==> src/rtl/register_updown_counter_if.sv <==
// Bus bundle for the up/down counter: control and load data in, dual-rail
// value plus the carry and terminal-count flags out.
interface register_updown_counter_if #(
    parameter int WIDTH = 7
);
    logic             EN;
    logic             LD;
    logic [WIDTH-1:0] D;
    logic             INC;
    logic             DEC;
    logic [WIDTH-1:0] Out;
    logic [WIDTH-1:0] notOut;
    logic             CO;
    logic             TC;

    modport master (
        output EN, LD, D, INC, DEC,
        input  Out, notOut, CO, TC
    );

    modport slave (
        input  EN, LD, D, INC, DEC,
        output Out, notOut, CO, TC
    );
endinterface

==> src/rtl/register_updown_counter.sv <==
// WIDTH-bit register that holds, loads, increments or decrements each cycle,
// with dual-rail outputs, a one-cycle carry/borrow pulse and terminal count.
module register_updown_counter #(
    parameter int               WIDTH       = 7,
    parameter logic [WIDTH-1:0] RESET_VALUE = '0,
    parameter bit               SATURATE    = 1'b0
) (
    input  logic                     CLK,
    input  logic                     nRST,
    register_updown_counter_if.slave bus
);

    localparam logic [WIDTH-1:0] ALL_ONES = '1;
    localparam logic [WIDTH-1:0] ALL_ZERO = '0;

    logic [WIDTH-1:0] out_q, out_d;
    logic [WIDTH-1:0] not_out_q, not_out_d;
    logic             co_q, co_d;
    logic             tc_q, tc_d;
    logic             dir_up_q, dir_up_d;

    logic [WIDTH:0]   carry;
    logic [WIDTH:0]   borrow;
    logic [WIDTH-1:0] inc_val;
    logic [WIDTH-1:0] dec_val;

    // Half-adder ripple for increment; the borrow ripple propagates through
    // the registered complement rail, so notOut feeds the decrement path.
    always_comb begin
        carry    = '0;
        borrow   = '0;
        inc_val  = '0;
        dec_val  = '0;
        carry[0]  = bus.INC;
        borrow[0] = bus.DEC;
        for (int i = 0; i < WIDTH; i++) begin
            inc_val[i]  = out_q[i] ^ carry[i];
            carry[i+1]  = out_q[i] & carry[i];
            dec_val[i]  = out_q[i] ^ borrow[i];
            borrow[i+1] = not_out_q[i] & borrow[i];
        end
    end

    always_comb begin
        out_d    = out_q;
        co_d     = 1'b0;
        dir_up_d = dir_up_q;
        tc_d     = tc_q;
        if (bus.EN) begin
            if (bus.LD) begin
                out_d = bus.D;
            end else if (bus.INC && !bus.DEC) begin
                dir_up_d = 1'b1;
                co_d     = carry[WIDTH];
                out_d    = (SATURATE && carry[WIDTH]) ? ALL_ONES : inc_val;
            end else if (bus.DEC && !bus.INC) begin
                dir_up_d = 1'b0;
                co_d     = borrow[WIDTH];
                out_d    = (SATURATE && borrow[WIDTH]) ? ALL_ZERO : dec_val;
            end
            tc_d = dir_up_d ? (out_d == ALL_ONES) : (out_d == ALL_ZERO);
        end
        not_out_d = ~out_d;
    end

    always_ff @(posedge CLK) begin
        if (!nRST) begin
            out_q     <= RESET_VALUE;
            not_out_q <= ~RESET_VALUE;
            co_q      <= 1'b0;
            tc_q      <= 1'b0;
            dir_up_q  <= 1'b1;
        end else begin
            out_q     <= out_d;
            not_out_q <= not_out_d;
            co_q      <= co_d;
            tc_q      <= tc_d;
            dir_up_q  <= dir_up_d;
        end
    end

    assign bus.Out    = out_q;
    assign bus.notOut = not_out_q;
    assign bus.CO     = co_q;
    assign bus.TC     = tc_q;

endmodule

==> src/flat_wrapper.sv <==
// flat-port wrapper written by rule: the top's interface ports become plain ports
module register_updown_counter_flat 
#(
    parameter int               WIDTH       = 7,
    parameter logic [WIDTH-1:0] RESET_VALUE = '0,
    parameter bit               SATURATE    = 1'b0
)
  (CLK, nRST, bus_EN, bus_LD, bus_D, bus_INC, bus_DEC, bus_Out, bus_notOut, bus_CO, bus_TC);
  register_updown_counter_if #(.WIDTH(WIDTH)) bus_i ();
  input  logic CLK;
  input  logic nRST;
  input wire logic [$bits(bus_i.EN)-1:0] bus_EN;
  input wire logic [$bits(bus_i.LD)-1:0] bus_LD;
  input wire logic [$bits(bus_i.D)-1:0] bus_D;
  input wire logic [$bits(bus_i.INC)-1:0] bus_INC;
  input wire logic [$bits(bus_i.DEC)-1:0] bus_DEC;
  output wire logic [$bits(bus_i.Out)-1:0] bus_Out;
  output wire logic [$bits(bus_i.notOut)-1:0] bus_notOut;
  output wire logic [$bits(bus_i.CO)-1:0] bus_CO;
  output wire logic [$bits(bus_i.TC)-1:0] bus_TC;
  assign bus_i.EN = bus_EN;
  assign bus_i.LD = bus_LD;
  assign bus_i.D = bus_D;
  assign bus_i.INC = bus_INC;
  assign bus_i.DEC = bus_DEC;
  assign bus_Out = bus_i.Out;
  assign bus_notOut = bus_i.notOut;
  assign bus_CO = bus_i.CO;
  assign bus_TC = bus_i.TC;
  register_updown_counter #(.WIDTH(WIDTH), .RESET_VALUE(RESET_VALUE), .SATURATE(SATURATE)) u_core (.CLK(CLK), .nRST(nRST), .bus(bus_i));
endmodule
==> config.mk <==
export PLATFORM = ihp-sg13g2
export DESIGN_NAME = register_updown_counter_flat
export DESIGN_NICKNAME = d
export VERILOG_FILES = /design/src/rtl/register_updown_counter_if.sv /design/src/rtl/register_updown_counter.sv /design/src/flat_wrapper.sv
export SDC_FILE = /design/constraint.sdc
export NUM_CORES = 1
export LEC_CHECK = 0
export ABC_AREA = 1
export BUFFER_PORTS_ARGS = -buffer_cell sg13g2_buf_2
export CORE_ASPECT_RATIO = 1.1
export CORE_MARGIN = 25
export CORE_UTILIZATION = 24
export CTS_CLUSTER_DIAMETER = 40
export DETAILED_ROUTE_END_ITERATION = 16
export GPL_TIMING_DRIVEN = 0
export PLACE_DENSITY = 0.48
export SLEW_MARGIN = 20
export SYNTH_ARGS = -nofsm -noshare
export SYNTH_HDL_FRONTEND = slang
export SYNTH_SLANG_ARGS = --single-unit
==> constraint.sdc <==
create_clock -name CLK -period 1.55 [get_ports CLK]
set_input_delay 0.2325 -clock CLK [delete_from_list [all_inputs] [get_ports CLK]]
set_output_delay 0.2325 -clock CLK [all_outputs]
set_load 0.005 [all_outputs]
==> qor.txt, run 1 <==
Status: complete, no violations
H-tree depth: 2
Final Cell Area: 0.00256 mm2
Syn Area/Cell: 12.0 um2
Post-CTS sizing: 0
ANT cells: 0
Skew final: 0.00424 ns
Width of the die: 139 um
CTS tree: done
Synth area leaders: dfrbpq_1 (40%), nand2_1 (18%), nand3_1 (9.2%)
CTS max path bufs: 2
CTS Buf Count: 5
Critical path launch point type: input pin
Buffers on Ports: 28
WL per Instance: 20.3 um
Initial Utilization: 0.249
Worst Hold Class: in -> reg
Share of the synthesized area in the top cell type: 0.403
FF/Latch Area: 833 um2
Slew margin rel.: 0.924
P&R area growth vs syn: 23.6%
Top cell by count, worst path: nand2_1
Worst EP required: 1.62 ns
IO Count: 29
Net Sw Frac: 0.210
RSZ-0062 raised after global routing: false
Clock root buffer: buf_4
Power per Cell Area: 388 mW/mm2
Worst-margin pin slew: 0.189 ns
Post-CTS setup-driven buffer insertion count: 0
Crit-path cells: buf_2 > inv_1 > buf_2 > buf_1 > nand3_1 > nand2_1 > nand2_1 > nor2_1 > nand2_1 > nor2_1 > nand2_1 > nor2_1 > nand2_1 > nor2b_1 > nor2b_1
Seq cells post-synth: 17
GRT Util Overall: 0.0330
Initial DRC Count: 67
Arrival time worst endpoint: 1.41 ns
Combinational power share: 0.142
Fin util: 0.308
Family with the most delay on the worst path: simple AND/OR/NAND/NOR gates
Max-fanout violation count: 0
Synth unique cells: 22
ANT nets after route: 0
CTS clk-pin slew, worst paths: 0.04 ns
Final critical-path share of the clock period: 0.867
Synth area leader: dfrbpq_1
Placer's final routability congestion estimate: 0.491
Max incr delay on CP: 0.19 ns
Fin nets: 240
Via density: 4.93
Initial antenna violation count: 0
Setup TNS: 0 ns
Vias in the first global route: 1124
Max Cap Violations: 0
P_int: 783 uW
FP Rows: 25
Synth Instances: 172
Most frequent cells in the layout: nand2_1 (50), buf_2 (30), inv_1 (24)
Fill count: 602
Drt pass-1 iters: 4
Clk pwr share: 0.240
Multi-input gate area: 0.00105 mm2
Clock sink total: 17
CTS Hold Bufs: 0
DR vias: 1124
Overflow after GRT: 0
Area after DPL: 0.00247 mm2
Slew Limit Fails: 0
First-pass GRT wire length: 7.27 mm
Most common cell after layout, fill and taps aside: nand2_1
Kind of end point of the critical path: flop
DP HPWL: 3.91 mm
Worst-Skew Late Latency: 0.19 ns
CP max FO: 8
WS Path Type: in -> reg
Well Taps: 0
Final setup viols: 0
Post-synthesis sequential area ratio: 0.403
Die Span Y: 147 um
Largest net degree at the start of global routing: 9
Seq pwr share: 0.619
Sw power: 208 uW
Maximum clock frequency: 744 MHz
Share of layout cells above drive strength 1: 0.202
Ys Warns: 1
Slowest CP cell: nand3_1
Mapped cell area: 0.00207 mm2
Core area: 0.00830 mm2
Hold Vio Cnt, Final: 0
Die area: 0.0204 mm2
Drt total wl: 4.63 mm
DRC: 0
WP buf/inv: 4
Fin crit period: 1.34 ns
Maximum vdd drop: 0.00188 V
Pleak: 360 nW
-- tightest hold or removal path, stage by stage --
cell and delay (ns):
buf_2 0.06, inv_2 0.05, nor2_2 0.05
-- registers in the layout, indices dropped and copies added (netlist names) --
register	flops
u_core.bus.CO	1
u_core.bus.Out	7
u_core.dir_up_q	1
u_core.bus.TC	1
u_core.bus.notOut	7
-- cell usage after synthesis (all sizes together) --
master and instances:
nor2b 5, xor2 1, nand4 3, xnor2 1
inv 25, nand2b 5, nor2 24, a22oi 1
o21ai 2, buf 3, nand2 51, nand3 21
nor4 1, tiehi 1, a21oi 11, dfrbpq 17
-- power groups by stage --
stage	Sequential [mW]	Clock [mW]	Combinational, mW
global route	0.616	0.270	0.161
finish	0.613	0.237	0.141
global placement	0.619	0	0.140
floorplan	0.617	0	0.0860
detailed placement	0.620	0	0.143
CTS	0.613	0.249	0.143
-- through the flow --
stage | worst slack [ns] | hold WS, ns | total power, mW | std cells
2_1_floorplan | 0.372 | 0.308 | 0.703 | 188
3_3_place_gp | 0.000882 | 0.324 | 0.760 | 216
3_5_place_dp | 0.000417 | 0.331 | 0.762 | 220
4_1_cts | 0.197 | 0.238 | 1.01 | 228
5_1_grt | 0.0196 | 0.244 | 1.05 | 228
6_report | 0.206 | 0.242 | 0.991 | 228
-- cells by family (layout without fill, tap and decap cells) --
| group | Yosys count | count (layout) | synth area share |
|---|---|---|---|
| simple gates | 110 | 110 | 0.431 |
| compound gates | 14 | 14 | 0.0623 |
| buf+inv | 28 | 68 | 0.0868 |
| xor+xnor | 2 | 2 | 0.0140 |
| flops | 17 | 17 | 0.403 |
| other cells | 1 | 17 | 0.00351 |
-- final timing paths --
| check | to | depth (start not counted) | start | slack, ns |
|---|---|---|---|---|
| worst max-delay path | u_core.bus.TC | 15 | bus_LD | 0.21 |
| worst min-delay path | u_core.bus.Out[6] | 3 | nRST | 0.24 |
| worst max register to register | u_core.bus.notOut[6] | 9 | u_core.bus.Out[0] | 0.22 |
| worst min register to register | u_core.dir_up_q | 2 | u_core.dir_up_q | 0.34 |
-- layer usage --
layer | vias up | global-route usage | wire length [um]
Metal5 | - | 0 | 0
Metal3 | 13 | 0.0457 | 1800
Metal4 | 0 | 0 | 97
Metal1 | 644 | - | -
Metal2 | 467 | 0.0919 | 2730
-- final cells by class --
type                    instances  area share
repair buffers                 32       0.111
inverters                      25      0.0575
plain buffers                   3      0.0128
tie cells                      17      0.0483
multi-input cells             126       0.410
clock inverters                 3     0.00639
flip-flops and latches         17       0.326
clock buffers                   5      0.0284
Note: power is estimated with default switching activity, not from simulation.
==> run 2, diff against run 1 <==
--- a/config.mk
+++ b/config.mk
@@ -13,7 +13,7 @@
 export CTS_CLUSTER_DIAMETER = 40
 export DETAILED_ROUTE_END_ITERATION = 16
 export GPL_TIMING_DRIVEN = 0
-export PLACE_DENSITY = 0.48
+export PLACE_DENSITY = 0.44
 export SLEW_MARGIN = 20
 export SYNTH_ARGS = -nofsm -noshare
 export SYNTH_HDL_FRONTEND = slang
==> run 2 against run 1 <==
Total power increased by 0.51%. Register-to-register slack about the same. Maximum frequency rose by 0.13%. Non-clock buffer count rose by 3. First-iteration DRC count shrank 42%. Clock skew shrank 0.0020 ns. Utilization grew 0.31 points. Critical endpoint is now u_core.bus.notOut[6]. Highest routed layer unchanged.
==> qor.txt, run 2 (same netlist as run 1, synthesis figures left out) <==
Status: complete, no violations
Die area: 0.0204 mm2 (unchanged)
ANT cells: 0 (unchanged)
Width of the die: 139 um (unchanged)
CTS max path bufs: 2 (unchanged)
Worst-Skew Late Latency: 0.19 ns (about the same)
Final setup viols: 0 (unchanged)
CTS Buf Count: 5 (unchanged)
Initial Utilization: 0.249 (unchanged)
Hold Vio Cnt, Final: 0 (unchanged)
WP buf/inv: 4 (unchanged)
Fin util: 0.311 (+0.00306)
Pleak: 355 nW (-1.5%)
Skew final: 0.00225 ns (-0.00199 ns)
Fin nets: 243 (+1.3%)
Drt total wl: 4.73 mm (+2.0%)
DRC: 0 (unchanged)
P&R area growth vs syn: 24.8%
CP max FO: 5 (-3)
WS Path Type: in -> reg
Power per Cell Area: 386 mW/mm2 (-0.48%)
Kind of end point of the critical path: flop
Final hold slack: 0.266 ns (+0.0237 ns)
Max-fanout violation count: 0 (unchanged)
P_int: 784 uW (+0.19%)
Worst EP required: 1.63 ns (about the same)
Max Cap Violations: 0 (unchanged)
Slowest CP cell: nand3_1
Maximum vdd drop: 0.00343 V (+82%)
CTS tree: done
WL per Instance: 20.5 um (+0.66%)
Worst-margin pin slew: 0.221 ns (+0.0316 ns)
Combinational power share: 0.143 (about the same)
Post-Place Worst Slack: -0.00508 ns (-0.00550 ns)
First-pass GRT wire length: 7.64 mm (+5.0%)
CTS clk-pin slew, worst paths: 0.04 ns (about the same)
Clock root buffer: buf_4
Clk pwr share: 0.242 (+0.002)
DP HPWL: 3.92 mm (+0.26%)
Most common cell after layout, fill and taps aside: nand2_1
Critical path launch point type: input pin
Sw power: 211 uW (+1.7%)
Slew Limit Fails: 0 (unchanged)
Seq pwr share: 0.615 (-0.004)
GRT Util Overall: 0.0343 (+0.00132)
Most frequent cells in the layout: nand2_1 (50), buf_2 (32), inv_1 (24)
Share of layout cells above drive strength 1: 0.208 (+0.00604)
Final worst setup slack: 0.208 ns (+0.00175 ns)
Crit-path cells: buf_2 > inv_4 > nor2_2 > nand3_1 > nor2b_2 > nand4_1 > buf_2 > nand3_1 > nand2_2 > o21ai_1 > a21oi_1 > nor2_2 > inv_2
Die Span Y: 147 um (unchanged)
Initial antenna violation count: 0 (unchanged)
Largest net degree at the start of global routing: 9 (unchanged)
CTS Hold Bufs: 0 (unchanged)
Placer's final routability congestion estimate: 0.479 (-2.5%)
Core area: 0.00830 mm2 (unchanged)
Fin crit period: 1.34 ns (-0.00175 ns)
H-tree depth: 2 (unchanged)
Vias in the first global route: 1203 (+7.0%)
Well Taps: 0 (unchanged)
Slew margin rel.: 0.912 (-0.0126)
Placed Cells: 220 (unchanged)
Max incr delay on CP: 0.15 ns (-0.04 ns)
DR vias: 1107 (-1.5%)
ANT nets after route: 0 (unchanged)
Initial DRC Count: 39 (-42%)
Final critical-path share of the clock period: 0.866 (-0.00113)
Maximum clock frequency: 745 MHz (+0.13%)
Worst Hold Class: in -> reg
Via density: 4.79 (-2.8%)
RSZ-0062 raised after global routing: false
Drt pass-1 iters: 4 (unchanged)
Arrival time worst endpoint: 1.42 ns (about the same)
Final Power: 996 uW (+0.51%)
Clock sink total: 17 (unchanged)
Overflow after GRT: 0 (unchanged)
Fill count: 628 (+4.3%)
Non-Filler Instances: 231 (+1.3%)
Buffers on Ports: 28 (unchanged)
IO Count: 29 (unchanged)
Family with the most delay on the worst path: simple AND/OR/NAND/NOR gates
FP Rows: 25 (unchanged)
Net Sw Frac: 0.212 (+0.00257)
Post-CTS setup-driven buffer insertion count: 0 (unchanged)
Post-CTS sizing: 0 (unchanged)
## run 2: cell count changes in the layout (fill, tap and decap cells not counted), sizes merged
| cell | change |
|---|---|
| buf | +3 |
## run 2: per-layer routing
| metal | up-vias | routed length [um] | track usage |
|---|---|---|---|
| Metal1 | 652 | - | - |
| Metal5 | - | 0 | 0 |
| Metal4 | 0 | 79 | 0 |
| Metal2 | 445 | 2840 | 0.0930 |
| Metal3 | 10 | 1810 | 0.0495 |
## run 2: power by group through the flow
stage | registers (mW) | logic, mW | clock network [mW]
2_1_floorplan | 0.617 | 0.0860 | 0
4_1_cts | 0.613 | 0.142 | 0.260
3_3_place_gp | 0.620 | 0.140 | 0
6_report | 0.613 | 0.142 | 0.241
5_1_grt | 0.615 | 0.166 | 0.284
3_5_place_dp | 0.620 | 0.142 | 0
## run 2: worst register-to-register path, stage by stage (launching register included)
cell	delay, ns
dfrbpq_1	0.25
nand3_1	0.16
nor2_1	0.09
nand2b_1	0.11
nand2_1	0.07
nand2_1	0.06
nand3_1	0.04
nand2_1	0.08
nor2_1	0.08
nand2_1	0.05
nor2_1	0.06
nand2_1	0.05
nand2_1	0.04
nor2b_1	0.03
nor2b_1	0.04
## run 2: stage by stage
stage               area [um2]   TNS, ns
finish                    2580         0
global route              2580         0
CTS                       2560         0
floorplan                 2180         0
global placement          2440   -0.0395
detailed placement        2470  -0.00628
## run 2: cell type report
type,count,area [um2],share of cell area
inverter,25,147,0.0569
multi-input combinational,126,1050,0.406
timing repair buffer,35,308,0.119
buffer,3,32.7,0.0126
clock buffer,5,72.6,0.0281
sequential,17,833,0.323
tie,17,123,0.0478
clock inverter,3,16.3,0.00632
## run 2: final timing paths
| check | from | end | slack [ns] | cells after the start |
|---|---|---|---|---|
| min | nRST | u_core.dir_up_q | 0.27 | 4 |
| max | bus_DEC | u_core.bus.notOut[6] | 0.21 | 13 |
| max reg2reg | u_core.bus.Out[0] | u_core.bus.TC | 0.21 | 14 |
| min reg2reg | u_core.bus.notOut[6] | u_core.bus.CO | 0.33 | 2 |
==> run 3, diff against run 2 <==
--- a/config.mk
+++ b/config.mk
@@ -6,14 +6,13 @@
 export NUM_CORES = 1
 export LEC_CHECK = 0
 export ABC_AREA = 1
-export BUFFER_PORTS_ARGS = -buffer_cell sg13g2_buf_2
-export CORE_ASPECT_RATIO = 1.1
 export CORE_MARGIN = 25
-export CORE_UTILIZATION = 24
+export CORE_UTILIZATION = 51
 export CTS_CLUSTER_DIAMETER = 40
 export DETAILED_ROUTE_END_ITERATION = 16
+export DONT_BUFFER_PORTS = 1
 export GPL_TIMING_DRIVEN = 0
-export PLACE_DENSITY = 0.44
+export PLACE_DENSITY = 0.71
 export SLEW_MARGIN = 20
 export SYNTH_ARGS = -nofsm -noshare
 export SYNTH_HDL_FRONTEND = slang
==> run 3 against run 2 <==
Critical path depth rose by 1. Utilization up 29 points. Clock skew grew 0.0050 ns. Highest routed layer unchanged. Critical path type is now reg -> reg. Largest power group unchanged.
==> qor.txt, run 3 (same netlist as run 1, synthesis figures left out) <==
Hold Startpoint: bus_EN
Max-fanout violation count: 0 (unchanged)
CTS Hold Bufs: 0 (unchanged)
RSZ-0062 raised after global routing: false
Pleak: 98.3 nW (-72%)
Vias in the first global route: 993 (-17%)
CTS tree: done
Final hold slack: 0.189 ns (-0.0767 ns)
Width of the die: 114 um (-18%)
Clock sink total: 17 (unchanged)
CTS clk-pin slew, worst paths: 0.06 ns (+0.02 ns)
Drt pass-1 iters: 4 (unchanged)
Hold path depth: 3 (-1)
RR Endpoint: u_core.bus.TC
CTS Buf Count: 5 (unchanged)
Critical path launch point type: flop
Initial DRC Count: 87 (+120%)
Overflow after GRT: 0 (unchanged)
Final critical-path share of the clock period: 0.879 (+0.0132)
ANT cells: 0 (unchanged)
Area after DPL: 0.00221 mm2 (-10%)
Max incr delay on CP: 0.26 ns (+0.11 ns)
DP HPWL: 3.48 mm (-11%)
Worst Hold Class: in -> reg
Max Cap Violations: 0 (unchanged)
DRC: 0 (unchanged)
P&R area growth vs syn: 10.0%
Core area: 0.00380 mm2 (-54%)
Buffers on Ports: 0 (-100%)
Final setup viols: 0 (unchanged)
Crit-path cells: nand3_1 > nor2_1 > nand2b_1 > nand2_1 > nand2_1 > nand3_1 > nand2_1 > nor2_1 > nand2_1 > nor2_1 > nand2_1 > nand2_1 > nor2b_1 > nor2b_1
Clock root buffer: buf_2
WS Path Type: reg -> reg
Maximum clock frequency: 734 MHz (-1.5%)
CTS max path bufs: 2 (unchanged)
Slew margin rel.: 0.925 (+0.0133)
Fill count: 236 (-62%)
Largest net degree at the start of global routing: 9 (unchanged)
Post-CTS setup-driven buffer insertion count: 0 (unchanged)
Placer's final routability congestion estimate: 0.497 (+3.8%)
Status: complete, no violations
Initial Utilization: 0.544 (+0.295)
Share of layout cells above drive strength 1: 0.0900 (-0.118)
Skew final: 0.00726 ns (+0.00501 ns)
Via density: 5.19 (+8.3%)
Slowest CP cell: dfrbpq_1
Final Cell Area: 0.00228 mm2 (-12%)
Maximum vdd drop: 0.00665 V (+94%)
CP max FO: 6 (+1)
FP Rows: 16 (-36%)
H-tree depth: 2 (unchanged)
Die area: 0.0129 mm2 (-37%)
Arrival time worst endpoint: 1.44 ns (+0.02 ns)
GRT Util Overall: 0.0466 (+0.0123)
ANT nets after route: 0 (unchanged)
Hold Vio Cnt, Final: 0 (unchanged)
Slew Limit Fails: 0 (unchanged)
Top cell by count, worst path: nand2_1
Die Span Y: 114 um (-23%)
Fin crit period: 1.36 ns (+0.0204 ns)
Most common cell after layout, fill and taps aside: nand2_1
Power per Cell Area: 393 mW/mm2 (+2.0%)
DR vias: 1038 (-6.2%)
Kind of end point of the critical path: flop
CP startpoint: u_core.bus.Out[0]
Drt total wl: 4.10 mm (-13%)
Fin nets: 212 (-13%)
Worst-Skew Late Latency: 0.19 ns (about the same)
IO Count: 29 (unchanged)
Setup TNS: 0 ns (unchanged)
First-pass GRT wire length: 6.31 mm (-17%)
Well Taps: 0 (unchanged)
Post-CTS sizing: 0 (unchanged)
Worst R2R Path Depth: 14 (unchanged)
Initial antenna violation count: 0 (unchanged)
Worst R2R Setup Slack: 0.19 ns (-0.02 ns)
Setup crit end: u_core.bus.TC
WL per Instance: 20.5 um (+0.30%)
Worst r2r src: u_core.bus.Out[0]
Worst EP required: 1.62 ns (about the same)
Most frequent cells in the layout: nand2_1 (50), inv_1 (24), nand3_1 (21)
Worst-margin pin slew: 0.188 ns (-0.0333 ns)
==> run 3: area by class of cell <==
cell class,instances,area [um2],area share
Sequential cell,17,833,0.366
Clock buffer,5,45.4,0.0199
Buffer,3,32.7,0.0144
Tie cell,17,123,0.0542
Multi-Input combinational cell,126,1050,0.461
Timing Repair Buffer,4,29.0,0.0128
Clock inverter,3,16.3,0.00718
Inverter,25,147,0.0646
==> run 3: how the worst min path moves through the flow <==
| stage | end | slack (ns) |
|---|---|---|
| 2_1_floorplan | u_core.dir_up_q | 0.31 |
| 3_3_place_gp | u_core.dir_up_q | 0.32 |
| 3_5_place_dp | u_core.dir_up_q | 0.33 |
| 4_1_cts | u_core.bus.Out[6] | 0.19 |
| 5_1_grt | u_core.bus.Out[6] | 0.17 |
| 6_report | u_core.bus.Out[6] | 0.19 |
==> run 3: metrics by stage <==
stage / total power, mW / worst slack [ns] / instances / utilization
global route: 0.944 / 0.00311 / 200 / 0.598
CTS: 0.901 / 0.193 / 200 / 0.598
finish: 0.895 / 0.187 / 200 / 0.598
global placement: 0.724 / 0.200 / 188 / 0.574
detailed placement: 0.731 / 0.141 / 192 / 0.582
floorplan: 0.703 / 0.372 / 188 / -
==> run 3: worst max-delay path, delay by kind of cell, from the launching register on <==
kind | cells | cell delay, ns
simple gates | 14 | 0.98
flops | 1 | 0.26
==> run 3: metal layers <==
metal | GRT usage | vias up | wire [um]
Metal1 | - | 585 | -
Metal2 | 0.122 | 434 | 2270
Metal3 | 0.0708 | 19 | 1720
Metal4 | 0 | 0 | 112
Metal5 | 0 | - | 0
==> run 3: report_power, final <==
group	total, mW	switching (mW)	internal [mW]
Combinational	0.108	0.0673	0.0409
Sequential	0.614	0.0165	0.597
Clock	0.173	0.103	0.0699
Total	0.895	0.187	0.708
